[config.mk]
export PLATFORM = asap7
export DESIGN_NAME = alu_cmd_seq
export DESIGN_NICKNAME = d
export VERILOG_FILES = /design/src/rtl/alu_cmd_seq.sv
export SDC_FILE = /design/constraint.sdc
export NUM_CORES = 1
export LEC_CHECK = 0
export BUFFER_PORTS_ARGS = -buffer_cell BUFx2_ASAP7_75t_R
export CORE_AREA = 0.8 0.8 14.1 17.6
export CORNER = WC
export CTS_CLUSTER_DIAMETER = 40
export DETAILED_ROUTE_END_ITERATION = 12
export DIE_AREA = 0 0 14.9 18.4
export PLACE_DENSITY_LB_ADDON = 0.2
export SLEW_MARGIN = 20
export SYNTH_ARGS = -nofsm -noshare
export SYNTH_HDL_FRONTEND = slang
export SYNTH_SLANG_ARGS = --single-unit
[constraint.sdc]
# times in ps, capacitances in fF
create_clock -name clk -period 1030 [get_ports clk]
set_clock_uncertainty 10 [all_clocks]
set_input_delay 154.5 -clock clk [delete_from_list [all_inputs] [get_ports clk]]
set_output_delay 154.5 -clock clk [all_outputs]
set_load 2 [all_outputs]
[src/rtl/alu_cmd_seq.sv]
// Command sequencer for the ALU math stage: serializes one opcode/operand command
// onto the ALU byte bus, waits for the ALU done pulse and returns a response.
module alu_cmd_seq #(
  parameter int unsigned TIMEOUT = 16
) (
  input  logic        clk,
  input  logic        rst,
  input  logic        cmd_valid,
  output logic        cmd_ready,
  input  logic [3:0]  cmd_op,
  input  logic [15:0] cmd_a,
  input  logic [15:0] cmd_b,
  output logic        ctl,
  output logic [7:0]  dat,
  input  logic [31:0] alu_result,
  input  logic        alu_ready,
  output logic        rsp_valid,
  input  logic        rsp_ready,
  output logic [31:0] rsp_result,
  output logic [3:0]  rsp_op,
  output logic        rsp_err
);

  localparam int unsigned OP_W   = 4;
  localparam int unsigned OPND_W = 16;
  localparam int unsigned RES_W  = 32;
  localparam int unsigned BYTE_W = 8;
  localparam int unsigned CNT_W  = 8;
  localparam logic [OP_W-1:0] OP_LAST_LEGAL = 4'd9;

  typedef enum logic [2:0] {
    ST_IDLE,
    ST_SEND_OP,
    ST_SEND_AM,
    ST_SEND_AL,
    ST_SEND_BM,
    ST_SEND_BL,
    ST_WAIT,
    ST_RESP
  } state_t;

  state_t              r_state;
  state_t              w_state_nxt;
  logic [OP_W-1:0]     r_op;
  logic [OPND_W-1:0]   r_a;
  logic [OPND_W-1:0]   r_b;
  logic [CNT_W-1:0]    r_cnt;
  logic                r_ctl;
  logic [BYTE_W-1:0]   r_dat;
  logic                r_rsp_valid;
  logic [RES_W-1:0]    r_rsp_result;
  logic [OP_W-1:0]     r_rsp_op;
  logic                r_rsp_err;

  logic                w_accept;
  logic                w_need_a;
  logic                w_need_b;
  logic                w_timeout;
  logic [CNT_W-1:0]    w_cnt_nxt;
  logic                w_ctl_nxt;
  logic [BYTE_W-1:0]   w_dat_nxt;
  logic                w_rsp_valid_nxt;
  logic [RES_W-1:0]    w_rsp_result_nxt;
  logic [OP_W-1:0]     w_rsp_op_nxt;
  logic                w_rsp_err_nxt;

  assign cmd_ready  = (r_state == ST_IDLE) && !rst;
  assign w_accept   = cmd_valid && cmd_ready;
  // Operand usage per opcode: A for ADD..INC_A and ACCUM, B for ADD..DIV_B_A and INC_B.
  assign w_need_a   = (r_op <= 4'd6) || (r_op == 4'd9);
  assign w_need_b   = (r_op <= 4'd5) || (r_op == 4'd7);
  assign w_timeout  = (r_state == ST_WAIT) && (r_cnt == CNT_W'(TIMEOUT - 1));
  assign w_cnt_nxt  = (r_state == ST_WAIT) ? r_cnt + 1'b1 : '0;

  assign ctl        = r_ctl;
  assign dat        = r_dat;
  assign rsp_valid  = r_rsp_valid;
  assign rsp_result = r_rsp_result;
  assign rsp_op     = r_rsp_op;
  assign rsp_err    = r_rsp_err;

  // State register
  always_ff @(posedge clk) begin
    if (rst) begin
      r_state <= ST_IDLE;
    end else begin
      r_state <= w_state_nxt;
    end
  end

  // Next-state logic
  always_comb begin
    w_state_nxt = r_state;
    case (r_state)
      ST_IDLE: begin
        if (w_accept) begin
          w_state_nxt = (cmd_op <= OP_LAST_LEGAL) ? ST_SEND_OP : ST_RESP;
        end
      end
      ST_SEND_OP: begin
        if (w_need_a) begin
          w_state_nxt = ST_SEND_AM;
        end else if (w_need_b) begin
          w_state_nxt = ST_SEND_BM;
        end else begin
          w_state_nxt = ST_WAIT;
        end
      end
      ST_SEND_AM: w_state_nxt = ST_SEND_AL;
      ST_SEND_AL: w_state_nxt = w_need_b ? ST_SEND_BM : ST_WAIT;
      ST_SEND_BM: w_state_nxt = ST_SEND_BL;
      ST_SEND_BL: w_state_nxt = ST_WAIT;
      ST_WAIT: begin
        if (alu_ready || w_timeout) begin
          w_state_nxt = ST_RESP;
        end
      end
      ST_RESP: begin
        if (rsp_ready) begin
          w_state_nxt = ST_IDLE;
        end
      end
      default: w_state_nxt = ST_IDLE;
    endcase
  end

  // Output logic: values the output registers take on the coming edge
  always_comb begin
    w_ctl_nxt        = (w_state_nxt == ST_SEND_OP);
    w_dat_nxt        = '0;
    w_rsp_valid_nxt  = (w_state_nxt == ST_RESP);
    w_rsp_result_nxt = r_rsp_result;
    w_rsp_op_nxt     = r_rsp_op;
    w_rsp_err_nxt    = r_rsp_err;
    case (w_state_nxt)
      ST_SEND_OP: w_dat_nxt = {4'h0, cmd_op};
      ST_SEND_AM: w_dat_nxt = r_a[15:8];
      ST_SEND_AL: w_dat_nxt = r_a[7:0];
      ST_SEND_BM: w_dat_nxt = r_b[15:8];
      ST_SEND_BL: w_dat_nxt = r_b[7:0];
      default:    w_dat_nxt = '0;
    endcase
    if (r_state == ST_IDLE && w_state_nxt == ST_RESP) begin
      w_rsp_result_nxt = '0;
      w_rsp_op_nxt     = cmd_op;
      w_rsp_err_nxt    = 1'b1;
    end else if (r_state == ST_WAIT && w_state_nxt == ST_RESP) begin
      // A done pulse on the last allowed cycle still counts as success.
      w_rsp_result_nxt = alu_ready ? alu_result : '0;
      w_rsp_op_nxt     = r_op;
      w_rsp_err_nxt    = !alu_ready;
    end
  end

  // Output, counter and command registers
  always_ff @(posedge clk) begin
    if (rst) begin
      r_op         <= '0;
      r_a          <= '0;
      r_b          <= '0;
      r_cnt        <= '0;
      r_ctl        <= 1'b0;
      r_dat        <= '0;
      r_rsp_valid  <= 1'b0;
      r_rsp_result <= '0;
      r_rsp_op     <= '0;
      r_rsp_err    <= 1'b0;
    end else begin
      if (w_accept) begin
        r_op <= cmd_op;
        r_a  <= cmd_a;
        r_b  <= cmd_b;
      end
      r_cnt        <= w_cnt_nxt;
      r_ctl        <= w_ctl_nxt;
      r_dat        <= w_dat_nxt;
      r_rsp_valid  <= w_rsp_valid_nxt;
      r_rsp_result <= w_rsp_result_nxt;
      r_rsp_op     <= w_rsp_op_nxt;
      r_rsp_err    <= w_rsp_err_nxt;
    end
  end

endmodule
[asap7_excerpts/config.mk]
# Some lines of asap7/config.mk
# The design's config.mk overrides what is set with ?=.
export DONT_USE_CELLS          = *x1p*_ASAP7* *xp*_ASAP7*
export DONT_USE_CELLS          += SDF* ICG*
export MIN_ROUTING_LAYER       ?= M2
export MIN_CLK_ROUTING_LAYER   ?= M4
export MAX_ROUTING_LAYER       ?= M7
[asap7_excerpts/tech.lef]
# Some lines of asap7/lef/asap7_tech_1x_201209.lef
LAYER M2
  TYPE ROUTING ;
  DIRECTION HORIZONTAL ;
  WIDTH 0.018 ;
  PITCH 0.045 0.036 ;
END M2
LAYER M3
  TYPE ROUTING ;
  DIRECTION VERTICAL ;
  PITCH 0.036 ;
  WIDTH 0.018 ;
END M3
LAYER M4
  TYPE ROUTING ;
  DIRECTION HORIZONTAL ;
  PITCH 0.048 ;
  WIDTH 0.024 ;
END M4
LAYER M5
  TYPE ROUTING ;
  DIRECTION VERTICAL ;
  PITCH 0.048 ;
  WIDTH 0.024 ;
END M5
LAYER M6
  TYPE ROUTING ;
  DIRECTION HORIZONTAL ;
  PITCH 0.064 ;
  WIDTH 0.032 ;
END M6
LAYER M7
  TYPE ROUTING ;
  DIRECTION VERTICAL ;
  PITCH 0.064 ;
  WIDTH 0.032 ;
  TYPE ROUTING ;
  DIRECTION VERTICAL ;
END M7
# Some lines of asap7/lef/asap7sc7p5t_28_R_1x_220121a.lef
SITE asap7sc7p5t
  CLASS CORE ;
  SIZE 0.054 BY 0.270 ;
END asap7sc7p5t
[asap7_excerpts/setRC.tcl]
# Some lines of asap7/setRC.tcl
# kohm/um and fF/um, for estimates until the routed wires are extracted.
set_layer_rc -layer M2 -resistance 4.62311E-02 -capacitance 1.84542E-01
set_layer_rc -layer M3 -resistance 3.63251E-02 -capacitance 1.53955E-01
set_layer_rc -layer M4 -resistance 2.03083E-02 -capacitance 1.89434E-01
set_layer_rc -layer M5 -resistance 1.93005E-02 -capacitance 1.71593E-01
set_layer_rc -layer M6 -resistance 1.18619E-02 -capacitance 1.76146E-01
set_layer_rc -layer M7 -resistance 1.25311E-02 -capacitance 1.47030E-01
set_wire_rc -signal -resistance 3.23151E-02 -capacitance 1.73323E-01
set_wire_rc -clock -resistance 5.13971E-02 -capacitance 1.44549E-01
[asap7_excerpts/cells.lib]
/* Excerpt of the cell library that the flow read, with its values unchanged. It holds, for a
   selection of cell families, the type with the most total area after synthesis of the first run.
   It also covers part of the worst setup path after synthesis of the first run. Some of that path's
   arcs have their delay table, with only the index points near the path's slews and loads. Of an
   arc's conditions, only those that set its delay on the path are kept. Units and nominal
   conditions, the same in each file, are given once. Everything else is left out. */
/* asap7/lib/NLDM/asap7sc7p5t_AO_RVT_SS_nldm_211120.lib.gz */
library (asap7sc7p5t_AO_RVT_SS_nldm_211120) {
  delay_model : table_lookup;
  capacitive_load_unit (1,ff);
  leakage_power_unit : "1pW";
  time_unit : "1ps";
  voltage_unit : "1V";
  nom_temperature : 100;
  nom_voltage : 0.63;
  operating_conditions (PVT_0P63V_100C) {
    process : 1;
    temperature : 100;
    voltage : 0.63;
  }
  cell (AO22x1_ASAP7_75t_R) {
    area : 0.13122;
    leakage_power () {
      value : 1510.12;
    }
    pin (Y) {
      direction : output;
      function : "(A1 * A2) + (B1 * B2)";
    }
    pin (A1) {
      direction : input;
      capacitance : 0.347415;
      rise_capacitance : 0.347415;
      fall_capacitance : 0.346017;
    }
    pin (A2) {
      direction : input;
      capacitance : 0.380679;
      rise_capacitance : 0.378304;
      fall_capacitance : 0.380679;
    }
    pin (B1) {
      direction : input;
      capacitance : 0.36981;
      rise_capacitance : 0.36981;
      fall_capacitance : 0.365026;
    }
    pin (B2) {
      direction : input;
      capacitance : 0.395381;
      rise_capacitance : 0.395381;
      fall_capacitance : 0.395198;
    }
  }
}
/* asap7/lib/NLDM/asap7sc7p5t_INVBUF_RVT_SS_nldm_220122.lib.gz */
library (asap7sc7p5t_INVBUF_RVT_SS_nldm_211120) {
  lu_table_template (delay_template_7x7_x1) {
    variable_1 : input_net_transition;
    variable_2 : total_output_net_capacitance;
  }
  cell (BUFx2_ASAP7_75t_R) {
    area : 0.0729;
    leakage_power () {
      value : 1885.9;
    }
    pin (Y) {
      direction : output;
      function : "A";
    }
    pin (A) {
      direction : input;
      capacitance : 0.5065;
      rise_capacitance : 0.5065;
      fall_capacitance : 0.506375;
    }
  }
  cell (BUFx3_ASAP7_75t_R) {
    area : 0.08748;
    pin (Y) {
      direction : output;
      function : "A";
      timing () {
        related_pin : "A";
        timing_sense : positive_unate;
        timing_type : combinational;
        cell_rise (delay_template_7x7_x1) {
          index_1 ("10, 20");
          index_2 ("1.44, 2.88");
          values ( \
            "23.3848, 27.1437", \
            "27.1431, 30.8771" \
          );
        }
      }
    }
    pin (A) {
      direction : input;
      capacitance : 0.587707;
      rise_capacitance : 0.587656;
      fall_capacitance : 0.587707;
    }
  }
  cell (BUFx6f_ASAP7_75t_R) {
    area : 0.1458;
    pin (Y) {
      direction : output;
      function : "A";
      timing () {
        related_pin : "A";
        timing_sense : positive_unate;
        timing_type : combinational;
        cell_rise (delay_template_7x7_x1) {
          index_1 ("10, 20, 40");
          index_2 ("5.76, 11.52, 23.04");
          values ( \
            "26.2877, 32.9521, 45.683", \
            "29.8465, 36.5101, 49.2132", \
            "36.4116, 43.1712, 55.8653" \
          );
        }
      }
    }
    pin (A) {
      direction : input;
      capacitance : 1.11924;
      rise_capacitance : 1.11924;
      fall_capacitance : 1.11802;
    }
  }
  cell (INVx1_ASAP7_75t_R) {
    area : 0.04374;
    pin (Y) {
      direction : output;
      function : "!A";
      timing () {
        related_pin : "A";
        timing_sense : negative_unate;
        timing_type : combinational;
        cell_rise (delay_template_7x7_x1) {
          index_1 ("20, 40, 80");
          index_2 ("0.72, 1.44, 2.88");
          values ( \
            "15.21, 20.0288, 29.3156", \
            "20.1677, 26.8262, 36.9058", \
            "26.7299, 36.0015, 49.924" \
          );
        }
      }
    }
    pin (A) {
      direction : input;
      capacitance : 0.578766;
      rise_capacitance : 0.578766;
      fall_capacitance : 0.578112;
    }
  }
  cell (INVx3_ASAP7_75t_R) {
    area : 0.0729;
    pin (Y) {
      direction : output;
      function : "!A";
      timing () {
        related_pin : "A";
        timing_sense : negative_unate;
        timing_type : combinational;
        cell_rise (delay_template_7x7_x1) {
          index_1 ("5, 10");
          index_2 ("1.44, 2.88, 5.76");
          values ( \
            "7.89883, 11.0951, 17.2875", \
            "9.6285, 12.7958, 19.0848" \
          );
        }
      }
    }
    pin (A) {
      direction : input;
      capacitance : 1.64217;
      rise_capacitance : 1.64217;
      fall_capacitance : 1.6398;
    }
  }
}
/* asap7/lib/NLDM/asap7sc7p5t_OA_RVT_SS_nldm_211120.lib.gz */
library (asap7sc7p5t_OA_RVT_SS_nldm_211120) {
  lu_table_template (delay_template_7x7_x1) {
    variable_1 : input_net_transition;
    variable_2 : total_output_net_capacitance;
  }
  cell (OA211x2_ASAP7_75t_R) {
    area : 0.11664;
    leakage_power () {
      value : 2244.72;
    }
    pin (Y) {
      direction : output;
      function : "(A1 * B * C) + (A2 * B * C)";
      timing () {
        related_pin : "B";
        timing_sense : positive_unate;
        timing_type : combinational;
        when : "(A1 * !A2 * C)";
        cell_rise (delay_template_7x7_x1) {
          index_1 ("10, 20, 40, 80");
          index_2 ("1.44, 2.88, 5.76");
          values ( \
            "40.259, 46.7814, 57.7156", \
            "42.9015, 49.4173, 60.3467", \
            "48.0849, 54.5806, 65.5004", \
            "56.939, 63.5229, 74.5486" \
          );
        }
      }
    }
    pin (A1) {
      direction : input;
      capacitance : 0.452518;
      rise_capacitance : 0.450054;
      fall_capacitance : 0.452518;
    }
    pin (A2) {
      direction : input;
      capacitance : 0.481403;
      rise_capacitance : 0.481403;
      fall_capacitance : 0.480953;
    }
    pin (B) {
      direction : input;
      capacitance : 0.364942;
      rise_capacitance : 0.364942;
      fall_capacitance : 0.359935;
    }
    pin (C) {
      direction : input;
      capacitance : 0.375156;
      rise_capacitance : 0.375156;
      fall_capacitance : 0.368269;
    }
  }
}
/* asap7/lib/NLDM/asap7sc7p5t_SEQ_RVT_SS_nldm_220123.lib */
library (asap7sc7p5t_SEQ_RVT_SS_nldm_220123) {
  cell (DFFHQNx1_ASAP7_75t_R) {
    area : 0.2916;
    leakage_power () {
      value : 3148.24;
    }
    pin (QN) {
      direction : output;
      function : "IQN";
    }
    pin (CLK) {
      direction : input;
      capacitance : 0.446638;
      rise_capacitance : 0.446567;
      fall_capacitance : 0.446638;
    }
    pin (D) {
      direction : input;
      capacitance : 0.524726;
      rise_capacitance : 0.524726;
      fall_capacitance : 0.518657;
    }
    ff (IQN,IQNN) {
      clocked_on : "CLK";
      next_state : "!D";
    }
  }
}
/* asap7/lib/NLDM/asap7sc7p5t_SIMPLE_RVT_SS_nldm_211120.lib.gz */
library (asap7sc7p5t_SIMPLE_RVT_SS_nldm_211120) {
  lu_table_template (delay_template_7x7_x1) {
    variable_1 : input_net_transition;
    variable_2 : total_output_net_capacitance;
  }
  cell (AND5x2_ASAP7_75t_R) {
    area : 0.2916;
    pin (Y) {
      direction : output;
      function : "(A * B * C * D * E)";
      timing () {
        related_pin : "D";
        timing_sense : positive_unate;
        timing_type : combinational;
        cell_rise (delay_template_7x7_x1) {
          index_1 ("20, 40");
          index_2 ("5.76, 11.52");
          values ( \
            "77.0721, 97.7209", \
            "81.3742, 102.07" \
          );
        }
      }
    }
    pin (A) {
      direction : input;
      capacitance : 0.930814;
      rise_capacitance : 0.92823;
      fall_capacitance : 0.930814;
    }
    pin (B) {
      direction : input;
      capacitance : 0.885103;
      rise_capacitance : 0.885103;
      fall_capacitance : 0.854227;
    }
    pin (C) {
      direction : input;
      capacitance : 0.912315;
      rise_capacitance : 0.912315;
      fall_capacitance : 0.880803;
    }
    pin (D) {
      direction : input;
      capacitance : 0.881985;
      rise_capacitance : 0.881985;
      fall_capacitance : 0.84316;
    }
    pin (E) {
      direction : input;
      capacitance : 0.86807;
      rise_capacitance : 0.86807;
      fall_capacitance : 0.830195;
    }
  }
  cell (NOR3x2_ASAP7_75t_R) {
    area : 0.2916;
    pin (Y) {
      direction : output;
      function : "(!A * !B * !C)";
      timing () {
        related_pin : "A";
        timing_sense : negative_unate;
        timing_type : combinational;
        cell_fall (delay_template_7x7_x1) {
          index_1 ("10, 20, 40");
          index_2 ("2.88, 5.76");
          values ( \
            "17.6525, 25.0764", \
            "21.2991, 28.6968", \
            "28.0922, 36.0358" \
          );
        }
      }
    }
    pin (A) {
      direction : input;
      capacitance : 2.50344;
      rise_capacitance : 2.50344;
      fall_capacitance : 2.49566;
    }
    pin (B) {
      direction : input;
      capacitance : 2.43679;
      rise_capacitance : 2.37101;
      fall_capacitance : 2.43679;
    }
    pin (C) {
      direction : input;
      capacitance : 2.24021;
      rise_capacitance : 2.15452;
      fall_capacitance : 2.24021;
    }
  }
}
# == Yosys cells after proc, flatten, opt, wreduce, memory -nomap -nowiden ==
# Index checks and enable logic that the tools add are counted.
# op_classes
add_sub_neg,1
n_mul,0
n_div,0
magnitude_cmp,3
n_eq_ne,16
shifts,0
mux,13
bitwise,1
n_reduce_logical,14
# op_table
cell,n
8-bit case mux with 5 select lines,1
32-bit two-way mux,1
3-bit case mux with 8 select lines,1
3-bit equality test (second input constant),7
3-bit two-way mux,5
3-bit by 2-bit equality test with 1-bit output (second input constant),4
8-bit by 1-bit adder with 8-bit output (second input constant),1
8-bit by 4-bit equality test with 1-bit output (second input constant),1
4-bit by 3-bit <= comparator with 1-bit output (second input constant),2
4-bit two-way mux,2
3-bit by 1-bit equality test with 1-bit output (second input constant),2
1-bit logical AND,5
4-bit by 3-bit equality test with 1-bit output (second input constant),1
4-bit equality test (second input constant),1
4-bit <= comparator (second input constant),1
2-bit OR reduction,2
3-bit zero test,1
1-bit logical OR,3
1-bit zero test,2
1-bit two-way mux,2
2-bit two-way mux,1
2-bit nonzero test,1
1-bit inverter,1
# word_totals
reg_bits,94
latchBits,0
mem_bits_rw,0
romBits,0
output_inout_bits,48
elab_cells,59
n_memories,0

# == Depth between registers and ports, before layout ==
# Gate-level depths: netlist of the first run.
# logic_depth
word_depth,9
mapped_depth,8
ltp_nobuf,6

# == Worst setup path before layout of the first run ==
# OpenSTA, ideal clock, no wires.
# synth_path
path_kind,input to register
startpoint,in rst
endpoint,reg r_rsp_valid (netlist: rsp_valid)
arrival_ps,423.5
required_time_ps,992.7
path_slack_ps,569.2
path_stages,8
path_buffers,2
cell_sequence,INVx3 -> AND5x2 -> OA211x2 -> BUFx6f -> NOR3x2 -> INVx1 -> OA211x2 -> BUFx3
# synth_between
elab_chain_len,6
# synth_rtl
element,line,rtl
from (decl),7,"input logic rst,"
1-bit zero test,67,assign cmd_ready = (r_state == ST_IDLE) && !rst;
1-bit logical AND,67,
1-bit logical AND,68,assign w_accept = cmd_valid && cmd_ready;
3-bit two-way mux,96,if (w_accept) begin
3-bit case mux with 8 select lines,94,case (r_state)
3-bit equality test,131,w_rsp_valid_nxt = (w_state_nxt == ST_RESP);
to (signal assigned),177,r_rsp_valid <= w_rsp_valid_nxt;
to (decl),50,logic r_rsp_valid;
# Parallel ways exist; a longest one is shown, timed or not.
# A chain may end at the register's enable or synchronous reset.

# == Worst setup path in the final report of the first run ==
# layout_path
startpoint,in rst
endpoint,reg r_dat[0] (netlist: dat[0])
# layout_between
elab_chain_len,7
word_cells_on_any_way,11
# layout_rtl
element,line,rtl
1-bit zero test,67,
1-bit logical AND,67,
1-bit logical AND,68,
3-bit two-way mux,96,
3-bit case mux with 8 select lines,94,
3-bit equality test (tied with other cells),135,case (w_state_nxt)
8-bit case mux with 5 select lines,135,
to (signal assigned),176,r_dat <= w_dat_nxt;
to (decl),49,logic [BYTE_W-1:0] r_dat;
# Parallel ways exist; a longest one is shown, timed or not.

# == The excerpt's cells in the synthesized netlist of the first run ==
# synth_cell_usage
lib_cell,n,total_area_um2
DFFHQNx1,94,27.410
OA211x2,45,5.249
AO22x1,33,4.330
BUFx2,55,4.010
INVx1,62,2.712
BUFx6f,9,1.312
NOR3x2,2,0.583
BUFx3,4,0.350
AND5x2,1,0.292
INVx3,1,0.073
other types (25),181,18.458
total,487,64.779

# == Worst setup path after synthesis of the first run, arc by arc ==
# OpenSTA, ideal clock, no wires.
# synth_launch
path_kind,input to register
port_arrival_ps,154.5
# synth_path_arcs
lib_cell,pins,edges,input_transition_ps,load_fF,cell_delay_ps,out_arrival_ps
INVx3,A->Y,fall->rise,0.0,4.86,13.6,168.1
AND5x2,D->Y,rise->rise,25.7,2.50,66.6,234.7
OA211x2,B->Y,rise->rise,33.7,2.07,49.3,284.0
BUFx6f,A->Y,rise->rise,27.0,7.79,34.5,318.5
NOR3x2,A->Y,rise->fall,24.8,3.99,25.9,344.4
INVx1,A->Y,fall->rise,39.7,0.36,16.8,361.2
OA211x2,B->Y,rise->rise,19.2,0.59,38.8,400.0
BUFx3,A->Y,rise->rise,16.7,0.52,23.5,423.5
# synth_path_end
arrival_ps,423.5
required_time_ps,992.7
path_slack_ps,569.2

==> results.cfg, run 1 <==
[die]
dieArea_um2 = 274.2
die_h_um = 18.40
io_pins = 121
std_cell_rows = 62
die_w_um = 14.90
core-area_um2 = 222.4
start_util = 0.2913

[worst_setup_path]
slowest_stage = OA211x2
start_kind = input port
critPathLaunch = rst
crit_buf_inv = 3
critPathArrivalTime_ps = 741
path_class = input port to flop
reg2reg_depth = 6
endpoint = dat[0]
timing.reg2reg.setup_slack_ps = 391
worstPathCellList = BUFx2 -> INVx3 -> AND5x2 -> OA211x2 -> NOR2x1 -> BUFx2 -> OA211x2 -> OA21x2
cp_num_cells = 8
crit_path_max_fanout = 45
max_stage_delay_ps = 116
path_delay_family = compound AO/OA/AOI/OAI gates
end_kind = flop
regToRegEndpoint = dat[0]
r2r-start = r_state[1]
crit_required_ps = 1112

[pwr]
powerDensity_nw_per_um2 = 2587
ir_worst_vdd_mv = 0.6650
leakagePower_nw = 971.9

[drt]
wl_m2_um = 522
drt_first_pass_iters = 2
highest_layer = M5
drt-initial-drc-count = 110
vias = 4199
wl_per_cell_um = 1.898
wl_m4_um = 93
wirelength_mm = 1.300
drc = 0
routed_via_density = 6.130
antenna_left = 0
wl_m3_um = 621

[cts]
clockBufferDepth = 2
cts_root_buffer = BUFx4
cts_setup_buffers = 0
cts_resized = 0
worstSkewPairLatency_ps = 96
cts_tree = built
cts_sinks = 94
numCtsBuffers = 9
clk_pin_slew_ps = 43
hold_buffers = 0
htreeDepth = 3

[synth]
synth_compound_area_frac = 0.2512
synth-seq-area-share = 0.4231
syn_area_um2 = 64.78
synth_xor_area_frac = 0.004952
synthesis.instances = 487
yosys.cell_types.count = 35
ys_ff_latch = 94
synthSimpleGateAreaFrac = 0.1875
synth-adder-area-share = 0
synthArstFlopShare = 0
synth_flop_cell = DFFHQNx1
synth_warnings = 1
synth_comb_area_leader = compound AO/OA/AOI/OAI gates
avgSynthCellArea_um2 = 0.1330
synth_fp_nets = 560

[timing]
fin_crit_sh = 0.6393
fin_crit_ps = 658.4
tns_ps = 0
worstMarginPinSlew_ps = 190.2
fmax_mhz = 1519
holdWs_ps = 78.72
rsz0062_at_grt = false
slew_headroom = 0.4058
finalHoldViolCount = 0
setup_violations = 0
finalMaxSlewViolations = 0

[placed_design]
port_buffers = 120
post_dp_cell_area_um2 = 71.82
place_inst = 667
gp_congestion = 0.5459
dp_hpwl_um = 987.1

[cells_and_area]
layout.cells.non_filler = 685
finalInstanceArea_um2 = 74.31
diodes = 0
layout.nets = 629
final_util = 0.3342
syn2layout_area_growth_pct = 14.72
drive_above_1_share = 0.4902

[global_route]
first_global_vias = 4241
grt_usage = 0.05882
grt_pass1_wl_mm = 2.065
grt_max_degree = 46
grt.overflow.total = 0

[min_path]
hold_path.class = input port to flop

[outcome]
status = finished, final reports clean

[run]
cap_violations = 0
[flip-flops by register name (all words and copies together) (netlist names)]
name and count:
rsp_result 32, r_a 16, r_b 16, dat 8
r_cnt 8, r_op 4, rsp_op 4, r_state 3
ctl 1, rsp_err 1, rsp_valid 1
[report_power, final]
group / internal [mW] / switching [mW] / leakage, nW
registers: 0.0938 / 0.00493 / 244
clock network: 0.0251 / 0.0284 / 34.1
logic: 0.0200 / 0.0192 / 694
total: 0.139 / 0.0525 / 972
[kinds of logic after synthesis]
logic type,after synthesis
compound gates,135
buf+inv,133
simple gates,123
flops,94
xor+xnor,2
[area by class of cell]
class | instances | area, µm²
Fill cell | 1062 | 148.1
Multi-Input combinational cell | 260 | 28.74
Sequential cell | 94 | 27.41
Timing Repair Buffer | 127 | 9.564
Tap cell | 124 | 3.616
Inverter | 64 | 2.843
Clock buffer | 14 | 1.720
Clock inverter | 2 | 0.4228
[worst min-delay path by stage]
| stage | start | endpoint | slack [ps] | cells past startpoint |
|---|---|---|---|---|
| floorplan | rsp_op[2] | rsp_op[2] | 75 | 1 |
| global placement | rsp_op[2] | rsp_op[2] | 85 | 1 |
| detailed placement | rsp_op[2] | rsp_op[2] | 83 | 1 |
| CTS | rst | rsp_op[2] | 75 | 2 |
| global route | rst | r_state[2] | 73 | 2 |
| finish | rst | rsp_op[2] | 79 | 2 |
[routing by layer]
layer | vias up | global-route usage
M6 | 0 | 0
M1 | 1740 | -
M5 | 0 | 0.02744
M4 | 64 | 0.02016
M7 | - | 0
M2 | 2190 | 0.1219
M3 | 205 | 0.1184
[cells in the final DEF, fill, tap and decap left out, types with 2 or more instances in the layout]
master and count:
AND2x2 28, AND2x4 9, AND3x1 7, AND4x1 6
AO21x1 8, AO22x1 33, AO32x1 4, AOI21x1 5
BUFx10 4, BUFx2 123, BUFx4 9, BUFx4f 3
DFFHQNx1 94, INVx1 62, NAND2x1 36, NOR2x1 10
NOR3x2 2, OA211x2 45, OA21x2 21, OA22x2 5
OAI21x1 2, OAI22x1 8, OR2x2 15, OR3x1 5
OR4x1 2, XOR2x2 2
[cells in the mapped netlist, types with 8 or more instances]
master	count	area, µm²
AND2x2	28	2.449
AND2x4	9	1.312
AO21x1	8	0.6998
AO22x1	33	4.330
BUFx2	55	4.010
BUFx6f	9	1.312
DFFHQNx1	94	27.41
INVx1	62	2.712
NAND2x1	36	3.149
NOR2x1	10	0.8748
OA211x2	45	5.249
OA21x2	21	2.143
OAI22x1	8	1.166
OR2x2	15	1.312
[metrics by stage]
| stage | worst slack [ps] | power (mW) |
|---|---|---|
| after floorplan | 569.2 | 0.1387 |
| after global placement | 276.7 | 0.1420 |
| after detailed placement | 272.6 | 0.1422 |
| after CTS | 378.6 | 0.1934 |
| after global routing | 348.0 | 0.1991 |
| final | 371.6 | 0.1922 |
Note: power is estimated with default switching activity, not from simulation.
==> run 2, diff against run 1 <==
--- a/config.mk
+++ b/config.mk
@@ -5,12 +5,13 @@
 export SDC_FILE = /design/constraint.sdc
 export NUM_CORES = 1
 export LEC_CHECK = 0
+export ABC_AREA = 1
 export BUFFER_PORTS_ARGS = -buffer_cell BUFx2_ASAP7_75t_R
-export CORE_AREA = 0.8 0.8 14.1 17.6
+export CORE_AREA = 0.8 0.8 14.2 17.7
 export CORNER = WC
 export CTS_CLUSTER_DIAMETER = 40
 export DETAILED_ROUTE_END_ITERATION = 12
-export DIE_AREA = 0 0 14.9 18.4
+export DIE_AREA = 0 0 15 18.5
 export PLACE_DENSITY_LB_ADDON = 0.2
 export SLEW_MARGIN = 20
 export SYNTH_ARGS = -nofsm -noshare
==> constraint.sdc (replaced) <==
# times in ps, capacitances in fF
create_clock -name clk -period 570 [get_ports clk]
set_clock_uncertainty 10 [all_clocks]
set_input_delay 85.5 -clock clk [delete_from_list [all_inputs] [get_ports clk]]
set_output_delay 85.5 -clock clk [all_outputs]
set_load 2 [all_outputs]
==> run 2 against run 1 <==
Against the previous run: non-clock buffer count grew 5; sequential share of layout area decreased by 1.5 points; clock-buffer cell count is 1 lower; core utilization rose by 1.3 points; synthesized cell count grew 3.3%; worst hold slack worse by 66 ps; clock power up 87%; via count is 2.9% higher; largest power group unchanged; combinational power grew to 2.7 times the previous value; register-to-register slack got worse by 360 ps; final cell count rose by 7.0%.
==> results.cfg, run 2 <==
[worst_setup_path]
start_kind = flop
critPathArrivalTime_ps = 602
reg2reg_depth = 9
crit_path_max_fanout = 18
crit_required_ps = 630
timing.reg2reg.setup_slack_ps = 28
r2r-start = r_state[1]
end_kind = flop
path_class = flop to flop
regToRegEndpoint = dat[3]

[synth]
synth_fp_nets = 576
synth_flop_cell = DFFHQNx1
synthesis.instances = 503
ys_ff_latch = 94
synth_top_cell_area_share = 0.4176
synth_area_leaders = DFFHQNx1, OA21x2, AO22x1
avgSynthCellArea_um2 = 0.1305
synth_warnings = 1
yosysTopAreaCell = DFFHQNx1
ys_top_cells_by_count = DFFHQNx1, INVx1, OA21x2
yosys.cell_types.count = 34
synthArstFlopShare = 0
synth-seq-area-share = 0.4176
yosys.cell_count.top_type = DFFHQNx1
syn_area_um2 = 65.64

[drt]
wl_per_cell_um = 1.806
drc = 0
antenna_left = 0
vias = 4322
drt_first_pass_iters = 4
routed_via_density = 5.896
wirelength_mm = 1.324
drt-initial-drc-count = 70

[timing]
fmax_mhz = 1844
fin_crit_ps = 542.2
slew_headroom = 0.2943
worstMarginPinSlew_ps = 225.8
finalHoldViolCount = 0
setup_violations = 0
rsz0062_at_grt = false
finalMaxSlewViolations = 0
tns_ps = 0
holdWs_ps = 13.15
fin_crit_sh = 0.9513

[die]
dieArea_um2 = 277.5
die_h_um = 18.50
start_util = 0.2940
std_cell_rows = 62
io_pins = 121
core-area_um2 = 223.3
die_w_um = 15

[placed_design]
port_buffers = 120
dp_hpwl_mm = 1.017
post_dp_cell_area_um2 = 75.47
gp_congestion = 0.5305
place_inst = 717

[cells_and_area]
diodes = 0
largest_reg_flops = 32
n_fill_cell = 1132
layout.cells.non_filler = 733
final_util = 0.3471
final_cell_mix = BUFx2, DFFHQNx1, INVx1
drive_above_1_share = 0.4647
layout.nets = 677
syn2layout_area_growth_pct = 18.06
final_common_cell = BUFx2
finalInstanceArea_um2 = 77.49

[cts]
cts_sinks = 94
clockBufferDepth = 2
worstSkewPairLatency_ps = 95
cts_root_buffer = BUFx4
cts_tree = built
hold_buffers = 0
cts_setup_buffers = 0
htreeDepth = 3
clk_pin_slew_ps = 42
numCtsBuffers = 9

[min_path]
whs_endpoint = rsp_op[0]
min_from = rst
hold_path_depth = 2
hold_path.class = input port to flop

[pwr]
powerDensity_nw_per_um2 = 5084
ir_worst_vdd_mv = 1.577
leakagePower_nw = 983.6

[global_route]
grt_max_degree = 45
first_global_vias = 4387
grt_usage = 0.05907
grt_pass1_wl_mm = 2.081
grt.overflow.total = 0

[run]
cap_violations = 0

[outcome]
status = finished, final reports clean
run 2: cell count changes after synthesis, sizes merged, moves of 7 or more:
cell	delta
OA21	+29
BUF	-27
OA211	-27
INV	+26
NOR2	+18
OR2	-14
NAND3	+13
AOI21	+11
OAI22	-8
AND3	+7
run 2: cell type report:
class	instances	area (µm²)	share of cell area
multi-input cells	277	30.52	0.3938
clock inverters	3	0.2624	0.003387
well taps	124	3.616	0.04666
repair buffers	132	9.739	0.1257
flip-flops and latches	94	27.43	0.3539
clock buffers	13	1.750	0.02258
inverters	90	4.184	0.05400
run 2: stage by stage:
| stage | setup WS [ps] | power [mW] |
|---|---|---|
| 2_1_floorplan | 96.56 | 0.2864 |
| 4_1_cts | 13.20 | 0.3978 |
| 3_3_place_gp | 34.92 | 0.3009 |
| 6_report | 27.78 | 0.3940 |
| 5_1_grt | 2.051 | 0.4087 |
| 3_5_place_dp | 22.54 | 0.3012 |
run 2: timing repair:
item                                   in CTS  in global routing
gates resized for setup                     0                  1
setup endpoints to repair                   0                  8
endpoints found under the hold margin       0                  0
run 2: routing by layer:
layer | wire length (µm) | track usage | vias up | share of wire
M1 | - | - | 1814 | -
M2 | 553 | 0.1263 | 2267 | 0.42
M3 | 624 | 0.1196 | 171 | 0.47
M4 | 81 | 0.01866 | 70 | 0.061
M5 | 64 | 0.02356 | 0 | 0.048
M6 | 0 | 0 | 0 | 0
M7 | 0 | 0 | - | 0
run 2: worst max-delay path by stage:
stage               start      to  slack, ps  cells after the start
2_1_floorplan         rst  dat[0]         97                      9
3_3_place_gp   r_state[1]  dat[7]         35                      9
3_5_place_dp   r_state[1]  dat[3]         23                      9
4_1_cts        r_state[1]  dat[3]         13                      9
5_1_grt        r_state[1]  dat[3]          2                      9
6_report       r_state[1]  dat[3]         28                      9
run 2: worst max-delay path, stage by stage, from the launching register on:
cell,delay [ps]
DFFHQNx2,134
INVx2,29
AND3x4,45
NAND2x1,15
OAI21x1,58
INVx4,50
NAND2x2,38
OA21x2,41
OAI21x1,53
AOI21x1,39
run 2: cell families after synthesis:
| kind of cell | after synthesis | synth area share |
|---|---|---|
| AOI/OAI and AO/OA | 139 | 0.2452 |
| and+or+nand+nor | 138 | 0.2197 |
| buffers and inverters | 132 | 0.1175 |
| DFF | 94 | 0.4176 |
run 2: report_power, final:
part	switching (mW)	internal (mW)	total [mW]
clock	0.0525	0.0478	0.100
combinational	0.0625	0.0457	0.109
sequential	0.00924	0.175	0.185
total	0.124	0.269	0.394
==> run 3, diff against run 2 <==
--- a/config.mk
+++ b/config.mk
@@ -9,6 +9,7 @@
 export BUFFER_PORTS_ARGS = -buffer_cell BUFx2_ASAP7_75t_R
 export CORE_AREA = 0.8 0.8 14.2 17.7
 export CORNER = WC
+export CTS_BUF_LIST = BUFx8_ASAP7_75t_R
 export CTS_CLUSTER_DIAMETER = 40
 export DETAILED_ROUTE_END_ITERATION = 12
 export DIE_AREA = 0 0 15 18.5
==> run 3 against run 2 <==
Against the previous run: via count is essentially flat; setup slack gained 2.5 ps; worst hold slack gained 21 ps; sequential cell count is the same; non-clock buffer count is the same; global-route usage is essentially flat; final cell count is the same; core utilization grew 0.085 points; register-to-register slack gained 3 ps; clock power grew 4%; sequential power is essentially flat.
==> results.cfg, run 3 (synthesized netlist as in run 2, its figures left out) <==
[cts]
worstSkewPairLatency_ps = 79
numCtsBuffers = 9
cts_root_buffer = BUFx8
htreeDepth = 3
cts_resized = 0
clk_pin_slew_ps = 27
cts_tree = built
hold_buffers = 0
cts_setup_buffers = 0
cts_sinks = 94
clockBufferDepth = 2

[drt]
antenna_left = 0
drt_first_pass_iters = 4
wl_m2_um = 557
drt-initial-drc-count = 70
wl_m4_um = 81
wl_m3_um = 621
wl_per_cell_um = 1.806
wirelength_mm = 1.324
drc = 0
vias = 4324
routed_via_density = 5.899

[global_route]
grt_max_degree = 45
first_global_vias = 4389
grt_usage = 0.05902
grt.overflow.total = 0
grt_pass1_wl_mm = 2.078

[timing]
fin_crit_sh = 0.9469
holdWs_ps = 34.55
finalMaxSlewViolations = 0
setup_violations = 0
finalHoldViolCount = 0
rsz0062_at_grt = false
fin_crit_ps = 539.7
worstMarginPinSlew_ps = 223.5
tns_ps = 0
fmax_mhz = 1853
slew_headroom = 0.3016

[placed_design]
place_inst = 717
port_buffers = 120
dp_hpwl_mm = 1.017
gp_congestion = 0.5305

[worst_setup_path]
reg2reg_depth = 8
path_class = flop to flop
crit_path_max_fanout = 18
crit_required_ps = 628
end_kind = flop
critPathArrivalTime_ps = 598
regToRegEndpoint = dat[3]
start_kind = flop
timing.reg2reg.setup_slack_ps = 30
r2r-start = r_state[0]

[die]
io_pins = 121
die_h_um = 18.50
dieArea_um2 = 277.5
start_util = 0.2940
die_w_um = 15
std_cell_rows = 62
core-area_um2 = 223.3

[pwr]
leakagePower_nw = 987.3
power_mw = 0.3988
ir_worst_vdd_mv = 1.430
powerDensity_nw_per_um2 = 5134

[outcome]
status = finished, final reports clean

[run]
cap_violations = 0

[cells_and_area]
final_util = 0.3479
final_common_cell = BUFx2
layout.nets = 677
largest_reg_flops = 32
layout.cells.non_filler = 733
syn2layout_area_growth_pct = 18.35
final_cell_mix = BUFx2, DFFHQNx1, INVx1
diodes = 0
drive_above_1_share = 0.4631

[min_path]
whs_endpoint = rsp_op[0]
hold_path_depth = 2
min_from = rst
hold_path.class = input port to flop
-- run 3: worst max path at each step --
stage               start      to  slack [ps]  cells after the start
2_1_floorplan         rst  dat[0]          97                      9
3_3_place_gp   r_state[1]  dat[7]          35                      9
3_5_place_dp   r_state[1]  dat[3]          23                      9
4_1_cts        r_state[1]  dat[3]          14                      9
5_1_grt        r_state[0]  dat[3]           6                      8
6_report       r_state[0]  dat[3]          30                      8
-- run 3: per-stage QoR --
| stage | cell area, µm² | setup WS (ps) |
|---|---|---|
| 5_1_grt | 77.68 | 5.549 |
| 3_5_place_dp | 75.47 | 22.54 |
| 2_1_floorplan | 65.64 | 96.56 |
| 6_report | 77.68 | 30.29 |
| 3_3_place_gp | 75.47 | 34.92 |
| 4_1_cts | 77.67 | 14.10 |
-- run 3: routing by layer --
metal / track usage / vias to the layer above / share of wire
M7: 0 / - / 0
M6: 0 / 0 / 0
M5: 0.02356 / 0 / 0.048
M4: 0.01866 / 70 / 0.061
M3: 0.1194 / 171 / 0.47
M2: 0.1263 / 2269 / 0.42
M1: - / 1814 / -
-- run 3: critical path, stage by stage (launching register included) --
cell and delay, ps:
DFFHQNx1 128, AND3x4 74, NAND2x1 30, OAI21x1 54, INVx4 49, NAND2x2 30, OA21x2 42, OAI21x1 73
AOI21x1 35
-- run 3: where the power goes --
part	switching, mW	internal, mW	leakage [nW]
sequential	0.00924	0.176	244
combinational	0.0625	0.0457	703
clock	0.0539	0.0501	39.7
total	0.126	0.272	987
-- run 3: area by class of cell --
class,instances,area (µm²)
Clock buffer,10,1.750
Clock inverter,6,0.4520
Fill cell,1137,145.6
Inverter,90,4.184
Multi-Input combinational cell,277,30.52
Sequential cell,94,27.43
Tap cell,124,3.616
Timing Repair Buffer,132,9.739
